$ cat src/rtl/approx_max_stream.sv
// approx_max_stream: framed streaming max/argmax tracker with a per-frame
// selectable exact or approximate (DROP LSBs ignored) comparison.
module approx_max_stream #(
  parameter int unsigned WIDTH = 8,
  parameter int unsigned IDX_W = 8,
  parameter int unsigned DROP  = 2
) (
  input  logic             clk,
  input  logic             rst_n,
  input  logic             approx_en,
  input  logic             in_valid,
  output logic             in_ready,
  input  logic [WIDTH-1:0] in_data,
  input  logic             in_last,
  output logic             out_valid,
  input  logic             out_ready,
  output logic [WIDTH-1:0] out_max,
  output logic [IDX_W-1:0] out_idx,
  output logic             out_ovf,
  output logic             out_mode
);

  typedef enum logic [1:0] {IDLE, ACC, HOLD} state_t;

  state_t           state, state_n;
  logic [WIDTH-1:0] best, best_n;
  logic [IDX_W-1:0] best_idx, best_idx_n;
  logic [IDX_W:0]   pos, pos_n;
  logic             mode_r, mode_n;
  logic             ovf_r, ovf_n;
  logic             out_valid_n, out_ovf_n, out_mode_n;
  logic [WIDTH-1:0] out_max_n;
  logic [IDX_W-1:0] out_idx_n;
  logic             accept;

  // Comparison key: approximate mode discards the DROP least significant bits.
  function automatic logic [WIDTH-1:0] key(input logic m, input logic [WIDTH-1:0] x);
    return m ? (x >> DROP) : x;
  endfunction

  assign in_ready = (state != HOLD);
  assign accept   = in_valid && in_ready;

  // Next-state and next-value logic for the tracker and the result registers.
  always_comb begin
    state_n     = state;
    best_n      = best;
    best_idx_n  = best_idx;
    pos_n       = pos;
    mode_n      = mode_r;
    ovf_n       = ovf_r;
    out_valid_n = out_valid;
    out_max_n   = out_max;
    out_idx_n   = out_idx;
    out_ovf_n   = out_ovf;
    out_mode_n  = out_mode;
    case (state)
      IDLE: begin
        if (accept) begin
          best_n     = in_data;
          best_idx_n = '0;
          pos_n      = (IDX_W+1)'(1);
          mode_n     = approx_en;
          ovf_n      = 1'b0;
          state_n    = in_last ? HOLD : ACC;
        end
      end
      ACC: begin
        if (accept) begin
          // pos MSB set means the position has saturated past the last indexable slot.
          if (!pos[IDX_W]) begin
            if (key(mode_r, in_data) > key(mode_r, best)) begin
              best_n     = in_data;
              best_idx_n = pos[IDX_W-1:0];
            end
            pos_n = pos + 1'b1;
          end else begin
            ovf_n = 1'b1;
          end
          if (in_last) state_n = HOLD;
        end
      end
      HOLD: begin
        if (out_ready) begin
          out_valid_n = 1'b0;
          state_n     = IDLE;
        end
      end
      default: state_n = IDLE;
    endcase
    // The final beat is folded into best before the result is captured.
    if (accept && in_last) begin
      out_valid_n = 1'b1;
      out_max_n   = best_n;
      out_idx_n   = best_idx_n;
      out_ovf_n   = ovf_n;
      out_mode_n  = mode_n;
    end
  end

  // State, tracker and result registers with asynchronous active-low reset.
  always_ff @(posedge clk or negedge rst_n) begin
    if (!rst_n) begin
      state     <= IDLE;
      best      <= '0;
      best_idx  <= '0;
      pos       <= '0;
      mode_r    <= 1'b0;
      ovf_r     <= 1'b0;
      out_valid <= 1'b0;
      out_max   <= '0;
      out_idx   <= '0;
      out_ovf   <= 1'b0;
      out_mode  <= 1'b0;
    end else begin
      state     <= state_n;
      best      <= best_n;
      best_idx  <= best_idx_n;
      pos       <= pos_n;
      mode_r    <= mode_n;
      ovf_r     <= ovf_n;
      out_valid <= out_valid_n;
      out_max   <= out_max_n;
      out_idx   <= out_idx_n;
      out_ovf   <= out_ovf_n;
      out_mode  <= out_mode_n;
    end
  end

endmodule

$ cat config.mk
export PLATFORM = asap7
export DESIGN_NAME = approx_max_stream
export DESIGN_NICKNAME = d
export VERILOG_FILES = /design/src/rtl/approx_max_stream.sv
export SDC_FILE = /design/constraint.sdc
export NUM_CORES = 1
export LEC_CHECK = 0
export CORE_MARGIN = 0.75
export CORE_UTILIZATION = 45
export CORNER = BC
export DETAILED_ROUTE_END_ITERATION = 16
export DONT_BUFFER_PORTS = 1
export SYNTH_ARGS = -nofsm -noshare
export SYNTH_HDL_FRONTEND = slang
export SYNTH_SLANG_ARGS = --single-unit
$ cat constraint.sdc
# times in ps, capacitances in fF
create_clock -name clk -period 280 [get_ports clk]
set_input_delay 0 -clock clk [delete_from_list [all_inputs] [get_ports clk]]
set_output_delay 0 -clock clk [all_outputs]
set_load 5 [all_outputs]
**After elaboration in Yosys (flattened, before gate mapping)**

Index checks and enable logic that the tools add are counted.

- $add $sub $neg: 1
- Order comparisons: 1
- Equal/unequal tests: 8
- Multiplexer cells: 31
- Reduce and logical (&&, ||, !) cells: 10

Operator list:

| cell | count |
|---|---|
| two-way mux 8 bit | 10 |
| case mux 8 bit (2 select lines) | 2 |
| two-way mux 9 bit | 3 |
| case mux 9 bit (2 select lines) | 1 |
| inequality test 2 bit (second input constant) | 6 |
| two-way mux 2 bit | 5 |
| adder 9 x 1 -> 9 bit (second input constant) | 1 |
| greater-than comparator 8 bit | 1 |
| two-way mux 1 bit | 8 |
| AND reduction 4 bit | 2 |
| case mux 2 bit (3 select lines) | 1 |
| nonzero test 2 bit | 3 |
| AND reduction 3 bit | 1 |
| == test 2 x 1 -> 1 bit (second input constant) | 1 |
| == test 2 bit (second input constant) | 1 |
| logical AND 1 bit | 2 |
| logical NOT 2 bit | 1 |
| case mux 1 bit (2 select lines) | 1 |
| AND reduction 2 bit | 1 |

- Register bits: 48
- Input port bits: 14
- Output and inout bits: 20
- Logic and storage cells: 63

**Longest topological paths before layout**

Gate-level depths: netlist of run 1.

- Word-level depth: 6
- Depth in mapped cells: 10

**Worst setup path after synthesis of run 1**

No wires, ideal clock.

- Path kind: reg-to-reg
- Start: reg mode_r
- End: reg out_max[6]
- Library setup time: 14.7 ps
- Arrival: 246.8 ps
- Path slack: 18.5 ps
- Cell stages (with the launch flop): 11
- Period minus slack after synthesis: 261.5 ps
- Cells stage by stage: DFFASRHQNx1 BUFx6f AND2x2 AO21x2 XNOR2x1 OR4x1 OA21x2 NAND3x2 BUFx6f AND3x1 OA22x2

- Cells in the longest elaborated chain, start to end: 6

RTL lines:

| item | line | text |
|---|---|---|
| from (decl) | 29 | `logic mode_r, mode_n;` |
| from (signal assigned) | 120 | `mode_r <= mode_n;` |
| two-way mux 8 bit | 38 | `return m ? (x >> DROP) : x;` |
| greater-than comparator 8 bit * | 72 | `if (key(mode_r, in_data) > key(mode_r, best)) begin` |
| two-way mux 8 bit * | 72 |  |
| two-way mux 8 bit * | 71 | `if (!pos[IDX_W]) begin` |
| two-way mux 8 bit * | 69 | `if (accept) begin` |
| case mux 8 bit (2 select lines) * | 57 | `case (state)` |
| to (signal assigned) | 123 | `out_max <= out_max_n;` |
| to (decl) | 17 | `output logic [WIDTH-1:0] out_max,` |

Mark *: on every way between the ends. The rest lies on a longest branch, timed or not.
A chain may end at the register's enable or synchronous reset.

**Worst setup path in the final report of run 1**

- Start: reg mode_r
- End: reg out_idx[3]

- Cells in the longest elaborated chain, start to end: 6

RTL lines:

| item | line | text |
|---|---|---|
| two-way mux 8 bit | 38 |  |
| greater-than comparator 8 bit * | 72 |  |
| two-way mux 8 bit * | 72 |  |
| two-way mux 8 bit * | 71 |  |
| two-way mux 8 bit * | 69 |  |
| case mux 8 bit (2 select lines) * | 57 |  |
| to (signal assigned) | 124 | `out_idx <= out_idx_n;` |
| to (decl) | 18 | `output logic [IDX_W-1:0] out_idx,` |

Marks and branches as above.

==> reports/results.ini, run 1 <==
[floorplan]
core_sq_um=86.8
core.rowCount=34
floorplan.die.width_um=11.0
io_pins=34
start_util_pct=46.8
floorplan.die_area_sq_um=121
chipHeight_um=11.0

[yosys]
post_synth.cell_area_avg_sq_um=0.139
synth_compound_area_share_pct=21.5
xor_xnor_cell_area_share_of_the_yosys_netlist_pct=3.23
ys_ff_latch=48
yosysWarningCount=1
synth-adder-area-share_pct=0.647
yosys.cell_types.count=36
post_synth_inst_count=291
dominantRegCellSynth=DFFASRHQNx1
synth_simple_gate_area_share_pct=20.1
synth.yosys.seq_area_share_pct=44.8
asyncSetResetFlopFracSynth_pct=100
largest_family_of_logic_cells_by_synthesized_area=compound AO/OA/AOI/OAI gates
syn-cell-area_sq_um=40.6

[power]
netSwitchingFraction_pct=40.3
cellPowerDensity_mw_per_mm2=19200
highest_ir_drop_seen_on_vdd_uv=4090
power_frac_comb_pct=48.3
leakage_nw=23.8
clockPowerShare_pct=14.4
seq_power_share_pct=37.2
power.internal_uw=562
power.net_switching_uw=379
totalPowerFinal_uw=940

[detailed_routing]
drt-vias-per-instance=6.17
drt_drc_violations_left=0
routedWlPerCell_um=1.68
dr.first_iter.drc_count=92
highest_routed_metal_layer=M5
detailroute.wirelength.m3_um=359
number_of_detailed_routing_iterations_run_before_antenna_repair=3
route.antenna.remaining_nets=0
detailroute.via_count=2870
postRouteWirelength_um=783
wl_m2_um=341
m4RoutedLength_um=62

[timing]
worst_slack_setup_final_ps=8.10
finClkSkew_ps=4.82
slew_violations=0
finalSetupTns_ps=0
setup_viol_count_final=0
relSlewSlack_pct=58.5
layout_min_cycle_time_ps=272
final_cycle_utilization_of_the_critical_path_pct=97.1
final.hold.worst_slack_ps=1.61
timing.fmax_mhz=3680
rsz0062_at_grt=no
final-hold-violation-count=0
max_slew.worst_pin.slew_ps=133

[critical_path]
largest_stage_delay_on_the_critical_path_ps=58
criticalPathCategory=reg2reg
critical-path-top-delay-family=compound AO/OA/AOI/OAI gates
timing.critical_path.slowest_stage_cell=DFFASRHQNx1
worstSetupEndpointType=register
crit-reg2reg-launch=mode_r
critical_path.max_fanout=11
crit_buf_inv=2
critical_path.cell_chain=BUFx3 > AND2x2 > AO21x2 > XNOR2x1 > OR4x1 > OA21x2 > NAND3x2 > BUFx6f > AO32x1 > OA21x2
cp-start-kind=register
critical_path.most_common_cell=OA21x2
cp.required_ps=309
worst-r2r-cell-count=10
data_arrival_time_of_the_critical_path_ps=301
reg2reg_to=out_idx[3]
worst-r2r-setup-slack_ps=8

[clocking]
cts-resized-gates=0
ctsHtreeMaxLevel=2
clock_tree.root_cell=BUFx2
worstSkewPairLatency_ps=43
cts_max_path_buffers=2
cts_num_sinks=48
clkSlewWorstSetupHoldPaths_ps=34
cts_made_buffers=5
clock_tree_from_tritoncts=done

[final_layout]
area_taken_by_multi_input_logic_gates_sq_um=18.4
final_layout_size_suffix_gt1_share_pct=37.3
stdcell_count=465
area.sequential_sq_um=18.2
utilization_pct=56.4
antenna_cells=0
final_area_sq_um=48.9
fillers=521
final_nets=410
area.growth.synth_to_final_pct=20.6

[global_route]
global_route.overflow_total=0
first_global_vias=2693
grt_pass1_wl_mm=1.31
grt_util_all_layers_pct=8.26
grt_start_max_net_pins=33

[placement]
dpl_cell_area_sq_um=43.6
detailed_place_hpwl_um=501
detailedPlace.worstSlack_ps=5.61
port-buffer-count=0
final_weighted_congestion_of_routability_driven_global_placement=0.564
count_of_placed_standard_cells_including_taps=395

[outcome]
outcome=complete, no violations

[min_path]
timing.hold.worst.class=in2async

[flow_run]
drv_cap=0

==> cells in the mapped netlist, types with 8 or more instances <==
cell / n / area [sq um]
DFFASRHQNx1: 48 / 18.2
INVx1: 48 / 2.10
OA21x2: 22 / 2.25
AND3x1: 20 / 1.75
NAND2x1: 20 / 1.75
AO21x1: 16 / 1.40
AND2x2: 15 / 1.31
NOR2x1: 10 / 0.875
AO32x1: 9 / 1.05
OAI21x1: 9 / 1.05
OA22x2: 8 / 1.17
OR2x2: 8 / 0.700
==> state kept, by name (all words and copies together), names as in the netlist <==
register and cells:
best 8, best_idx 8, mode_r 1, out_idx 8, out_max 8, out_mode 1, out_ovf 1, out_valid 1
ovf_r 1, pos 9, state 2
==> cell families (layout without fill, tap and decap cells) <==
group / after synthesis / after routing
adders and majority gates: 2 / 2
and+or+nand+nor: 87 / 87
other: 1 / 48
AOI/OAI and AO/OA: 78 / 78
buffers and inverters: 67 / 126
xor gates and xnor gates: 8 / 8
DFF: 48 / 48
==> metal layers <==
metal	track usage, %	vias to the layer above
M1	-	1115
M2	20.9	1613
M3	15.4	123
M4	2.28	19
M5	1.96	0
M6	0	0
M7	0	-
==> worst max-delay path by stage <==
stage,start,end,slack (ps),cells past startpoint
after CTS,mode_r,out_max[2],2,10
after global routing,mode_r,out_max[2],0.9,10
final,mode_r,out_idx[3],8,10
after global placement,mode_r,out_idx[6],8,10
after floorplan,mode_r,out_max[6],18,10
after detailed placement,mode_r,out_max[2],6,10
==> placed cells by master (no fill, tap or decap), drive strengths merged, types with 6 or more instances in the layout <==
cell type,Yosys,layout
AND2,15,15
AND3,20,20
AO21,19,19
AO32,9,9
BUF,18,75
DFFASRHQN,48,48
INV,49,51
NAND2,21,21
NOR2,10,10
OA21,22,22
OA22,8,8
OAI21,9,9
OR2,8,8
TIEHI,1,48
XNOR2,6,6
==> worst min-delay path, stage by stage <==
cell and delay [ps]:
BUFx2 10, BUFx2 11, BUFx2 12, BUFx2 41
==> layout make-up <==
cell class | instances | share of cell area, %
clock buffer | 6 | 1.10
sequential | 48 | 37.2
multi-input combinational | 175 | 37.7
timing repair buffer | 69 | 10.9
tap | 68 | 4.05
inverter | 49 | 4.41
clock inverter | 2 | 0.358
tie | 48 | 4.29
==> power groups by stage <==
stage / Sequential [mW] / Clock, mW / Combinational (mW)
after floorplan: 0.350 / 0 / 0.395
after global placement: 0.356 / 0 / 0.412
after detailed placement: 0.357 / 0 / 0.413
after CTS: 0.350 / 0.138 / 0.446
after global routing: 0.355 / 0.145 / 0.475
final: 0.350 / 0.136 / 0.455
==> repair_timing <==
action / 4_1_cts / 5_1_grt
setup buffers: 2 / 3
hold buffers: 57 / 0
gates cloned: 0 / 0
endpoints found under the setup margin: 5 / 19
endpoints found under the hold margin: 81 / 0
pin swaps: 0 / 2
Note: power is estimated with default switching activity, not from simulation.
==> inputs of run 2 (changes only) <==
Settings changed: CORE_UTILIZATION 45 to 59, PLACE_DENSITY from default to 0.77.
==> reports/results.ini, run 2 (synthesized netlist as in run 1, its figures left out) <==
[timing]
final-hold-violation-count=1
worst_slack_setup_final_ps=2.33
slew_violations=0
finClkSkew_ps=4.98
finalSetupTns_ps=0
timing.fmax_mhz=3600
relSlewSlack_pct=56.8
max_slew.worst_pin.slew_ps=138
final_cycle_utilization_of_the_critical_path_pct=99.2
layout_min_cycle_time_ps=278
setup_viol_count_final=0
final.hold.worst_slack_ps=-0.144

[floorplan]
core_sq_um=66.9
floorplan.die_area_sq_um=95.9
core.rowCount=30
floorplan.die.width_um=9.79
chipHeight_um=9.79
io_pins=34
start_util_pct=60.6

[final_layout]
antenna_cells=0
largest_reg_flops=9
final_layout_size_suffix_gt1_share_pct=37.1
final_common_cell=BUFx2
final_area_sq_um=48.7
final_nets=409
most_used_cells_in_the_layout_excluding_fill_and_tap_cells=BUFx2 (62), INVx1 (48), DFFASRHQNx1 (48), TIEHIx1 (48), OA21x2 (22)
stdcell_count=456
utilization_pct=72.8
area.sequential_sq_um=18.2
fillers=338
registers.top_by_ff_count=pos
area.growth.synth_to_final_pct=20.1
area_taken_by_multi_input_logic_gates_sq_um=18.4

[critical_path]
critical_path.most_common_cell=OA21x2
timing.critical_path.slowest_stage_cell=DFFASRHQNx1
cp.required_ps=310
criticalPathCategory=reg2reg
largest_stage_delay_on_the_critical_path_ps=54
worst-r2r-setup-slack_ps=2
critical_path.max_fanout=12
cp-start-kind=register
worstSetupEndpointType=register
critical_path.cell_chain=BUFx6f > AND2x2 > AO21x1 > XNOR2x2 > OR4x1 > OA21x2 > NAND3x2 > BUFx4f > AO32x1 > OA21x2
data_arrival_time_of_the_critical_path_ps=307

[placement]
count_of_placed_standard_cells_including_taps=385
dpl_cell_area_sq_um=43.1
detailedPlace.worstSlack_ps=8.96
detailed_place_hpwl_um=488
port-buffer-count=0
final_weighted_congestion_of_routability_driven_global_placement=0.567

[global_route]
global_route.overflow_total=0
globalRoutem4Util_pct=3.31
first_global_vias=2724
use_m2_pct=24.6
grt_pass1_wl_mm=1.27
global_route.peak_usage_layer=M2
grt_util_all_layers_pct=10.1
grt_start_max_net_pins=43
m3_usage_pct=19.4

[min_path]
timing.hold.worst.class=in2reg

[detailed_routing]
detailroute.via_count=2944
route.antenna.remaining_nets=0
dr.first_iter.drc_count=62
routedWlPerCell_um=1.69
number_of_detailed_routing_iterations_run_before_antenna_repair=3
postRouteWirelength_um=771
drt-vias-per-instance=6.46
drt_drc_violations_left=0

[clocking]
cts_num_sinks=48
clock_tree.root_cell=BUFx2
clkSlewWorstSetupHoldPaths_ps=37
cts_made_buffers=5
ctsHtreeMaxLevel=2
worstSkewPairLatency_ps=44
cts_max_path_buffers=2
clock_tree_from_tritoncts=done

[outcome]
outcome=finished, violations left
failing_checks=negative hold slack

[power]
cellPowerDensity_mw_per_mm2=19000
highest_ir_drop_seen_on_vdd_uv=3790
totalPowerFinal_uw=928
leakage_nw=23.8

[flow_run]
drv_cap=0

-- run 2: cell count changes in the layout (fill, tap and decap cells not counted) --
cell and change:
INVx5 -1, CKINVDCx5p33 +1, BUFx4f +1, BUFx3 -2, BUFx8 -1, INVx3 +1
-- run 2: timing repair --
action | 4_1_cts | 5_1_grt
endpoints found under the setup margin | 0 | 19
endpoints found under the hold margin | 81 | 0
setup buffers | 0 | 6
gates resized for setup | 0 | 3
hold buffers | 57 | 0
-- run 2: final cells by class --
type	count	area share, %
inverters	49	4.43
multi-input cells	175	37.8
tie cells	48	4.31
flip-flops and latches	48	37.3
repair buffers	68	10.8
clock buffers	5	0.748
well taps	60	3.59
clock inverters	3	0.957
-- run 2: final timing paths --
kind / start / end / depth (start not counted)
min in group asynchronous: rst_n / out_max[0] / 6
worst max register to register: mode_r / out_idx[6] / 10
worst min register to register: best_idx[0] / best_idx[0] / 1
worst max-delay path: mode_r / out_idx[6] / 10
worst min-delay path: in_valid / out_idx[4] / 2
max in group asynchronous: rst_n / pos[0] / 6
-- run 2: report_power, final --
part | internal, mW | leakage (nW) | switching [mW] | total, mW
combinational | 0.213 | 18.0 | 0.237 | 0.450
sequential | 0.297 | 5.38 | 0.0539 | 0.351
clock | 0.0330 | 0.409 | 0.0935 | 0.126
-- run 2: metal layers --
metal,wire (um),vias to the layer above
M7,0,-
M6,0,0
M5,19,0
M4,100,27
M3,369,209
M2,282,1594
M1,-,1114
-- run 2: critical path, delay by kind of cell, from the launching register on --
family	cells	cell delay (ps)
compound gates	4	85
xor+xnor	1	20
buf+inv	2	40
flops	1	54
simple gates	3	60
==> inputs of run 3 (changes only) <==
Settings changed: CORE_UTILIZATION 59 to 63, PLACE_DENSITY 0.77 to 0.88.
==> reports/results.ini, run 3 (synthesized netlist as in run 1, its figures left out) <==
[power]
leakage_nw=23.3
highest_ir_drop_seen_on_vdd_uv=5070
totalPowerFinal_uw=939
cellPowerDensity_mw_per_mm2=19500

[final_layout]
final_layout_size_suffix_gt1_share_pct=36.5
antenna_cells=0
final_nets=405
most_used_cells_in_the_layout_excluding_fill_and_tap_cells=BUFx2 (60), INVx1 (48), DFFASRHQNx1 (48), TIEHIx1 (48), OA21x2 (22)
registers.top_by_ff_count=pos
final_area_sq_um=48.2
area.growth.synth_to_final_pct=18.8
final_common_cell=BUFx2
stdcell_count=450
largest_reg_flops=9
fillers=292

[detailed_routing]
drt_drc_violations_left=0
routedWlPerCell_um=1.80
number_of_detailed_routing_iterations_run_before_antenna_repair=3
postRouteWirelength_um=810
drt-vias-per-instance=6.66
dr.first_iter.drc_count=90
route.antenna.remaining_nets=0
detailroute.via_count=2997

[critical_path]
worst-r2r-setup-slack_ps=11
crit-reg2reg-launch=mode_r
cp.required_ps=312
critical_path.max_fanout=15
criticalPathCategory=reg2reg
reg2reg_to=out_max[3]
worst-r2r-cell-count=10
cp-start-kind=register
data_arrival_time_of_the_critical_path_ps=301
worstSetupEndpointType=register

[timing]
layout_min_cycle_time_ps=269
rsz0062_at_grt=no
max_slew.worst_pin.slew_ps=130
finClkSkew_ps=5.70
final-hold-violation-count=0
relSlewSlack_pct=59.3
slew_violations=0
final.hold.worst_slack_ps=3.30
finalSetupTns_ps=0
timing.fmax_mhz=3720
final_cycle_utilization_of_the_critical_path_pct=96.1
setup_viol_count_final=0

[clocking]
cts_made_buffers=5
clock_tree.root_cell=BUFx2
clock_tree_from_tritoncts=done
clkSlewWorstSetupHoldPaths_ps=34
cts_num_sinks=48
worstSkewPairLatency_ps=42
ctsHtreeMaxLevel=2
cts_max_path_buffers=2

[global_route]
global_route.overflow_total=0
grt_pass1_wl_mm=1.28
grt_util_all_layers_pct=11.1
first_global_vias=2710
grt_start_max_net_pins=33

[floorplan]
start_util_pct=64.8
core_sq_um=62.6
core.rowCount=29
io_pins=34
floorplan.die.width_um=9.53
chipHeight_um=9.53
floorplan.die_area_sq_um=90.7

[outcome]
outcome=complete, no violations

[placement]
dpl_cell_area_sq_um=43.2
count_of_placed_standard_cells_including_taps=384
detailed_place_hpwl_um=473
final_weighted_congestion_of_routability_driven_global_placement=0.550
port-buffer-count=0

[min_path]
timing.hold.worst.class=in2async

[flow_run]
drv_cap=0

## run 3: cell types whose count changed in the layout (fill, tap and decap cells not counted), sizes merged
cell	delta
BUF	-4
CKINVDC	-1
NAND2	+1
## run 3: timing repair
item	CTS	global route
endpoints found under the hold margin	80	0
gates resized for setup	0	1
setup endpoints to repair	2	18
hold buffers	55	0
pin swaps	0	1
setup buffers	1	1
cloned	0	1
## run 3: worst max-delay path by stage
stage          startpoint          to  slack, ps  depth (start not counted)
4_1_cts            mode_r     best[0]          7                         11
5_1_grt            mode_r  out_max[5]          6                         10
3_3_place_gp       mode_r  out_max[5]          7                         10
3_5_place_dp       mode_r  out_max[3]          4                         10
2_1_floorplan      mode_r  out_max[6]         18                         10
6_report           mode_r  out_max[3]         11                         10
## run 3: critical path, cell delays in order, from the launching register on
cell	delay, ps
DFFASRHQNx1	49
BUFx3	18
INVx2	13
AO21x1	22
XNOR2x2	27
OR4x1	26
OA21x2	24
NAND3x2	14
BUFx6f	21
AND3x1	22
OA22x2	17
## run 3: metal layers
| metal | global-route usage (%) | vias to the layer above | routed length [um] |
|---|---|---|---|
| M7 | 0 | - | 0 |
| M6 | 0 | 0 | 0 |
| M5 | 2.12 | 0 | 20 |
| M4 | 2.94 | 26 | 108 |
| M3 | 22.2 | 243 | 402 |
| M2 | 27.2 | 1621 | 278 |
| M1 | - | 1107 | - |
## run 3: power breakdown
part           switching, mW  internal [mW]
Clock                 0.0882         0.0463
Combinational          0.240          0.211
Sequential            0.0560          0.297
Total                  0.385          0.554
## run 3: layout make-up
class	count	area (sq um)	share of cell area (%)
multi-input cells	176	18.6	38.6
flip-flops and latches	48	18.2	37.7
repair buffers	63	4.77	9.89
inverters	49	2.16	4.48
tie cells	48	2.10	4.35
well taps	58	1.69	3.51
clock buffers	6	0.539	1.12
clock inverters	2	0.175	0.363
## run 3: per-stage QoR
| step | utilization (%) | setup slack, ps |
|---|---|---|
| CTS | 76.7 | 7.03 |
| global placement | 69.0 | 6.99 |
| finish | 77.1 | 11.0 |
| global route | 77.1 | 5.66 |
| floorplan | - | 18.5 |
| detailed placement | 69.0 | 3.81 |
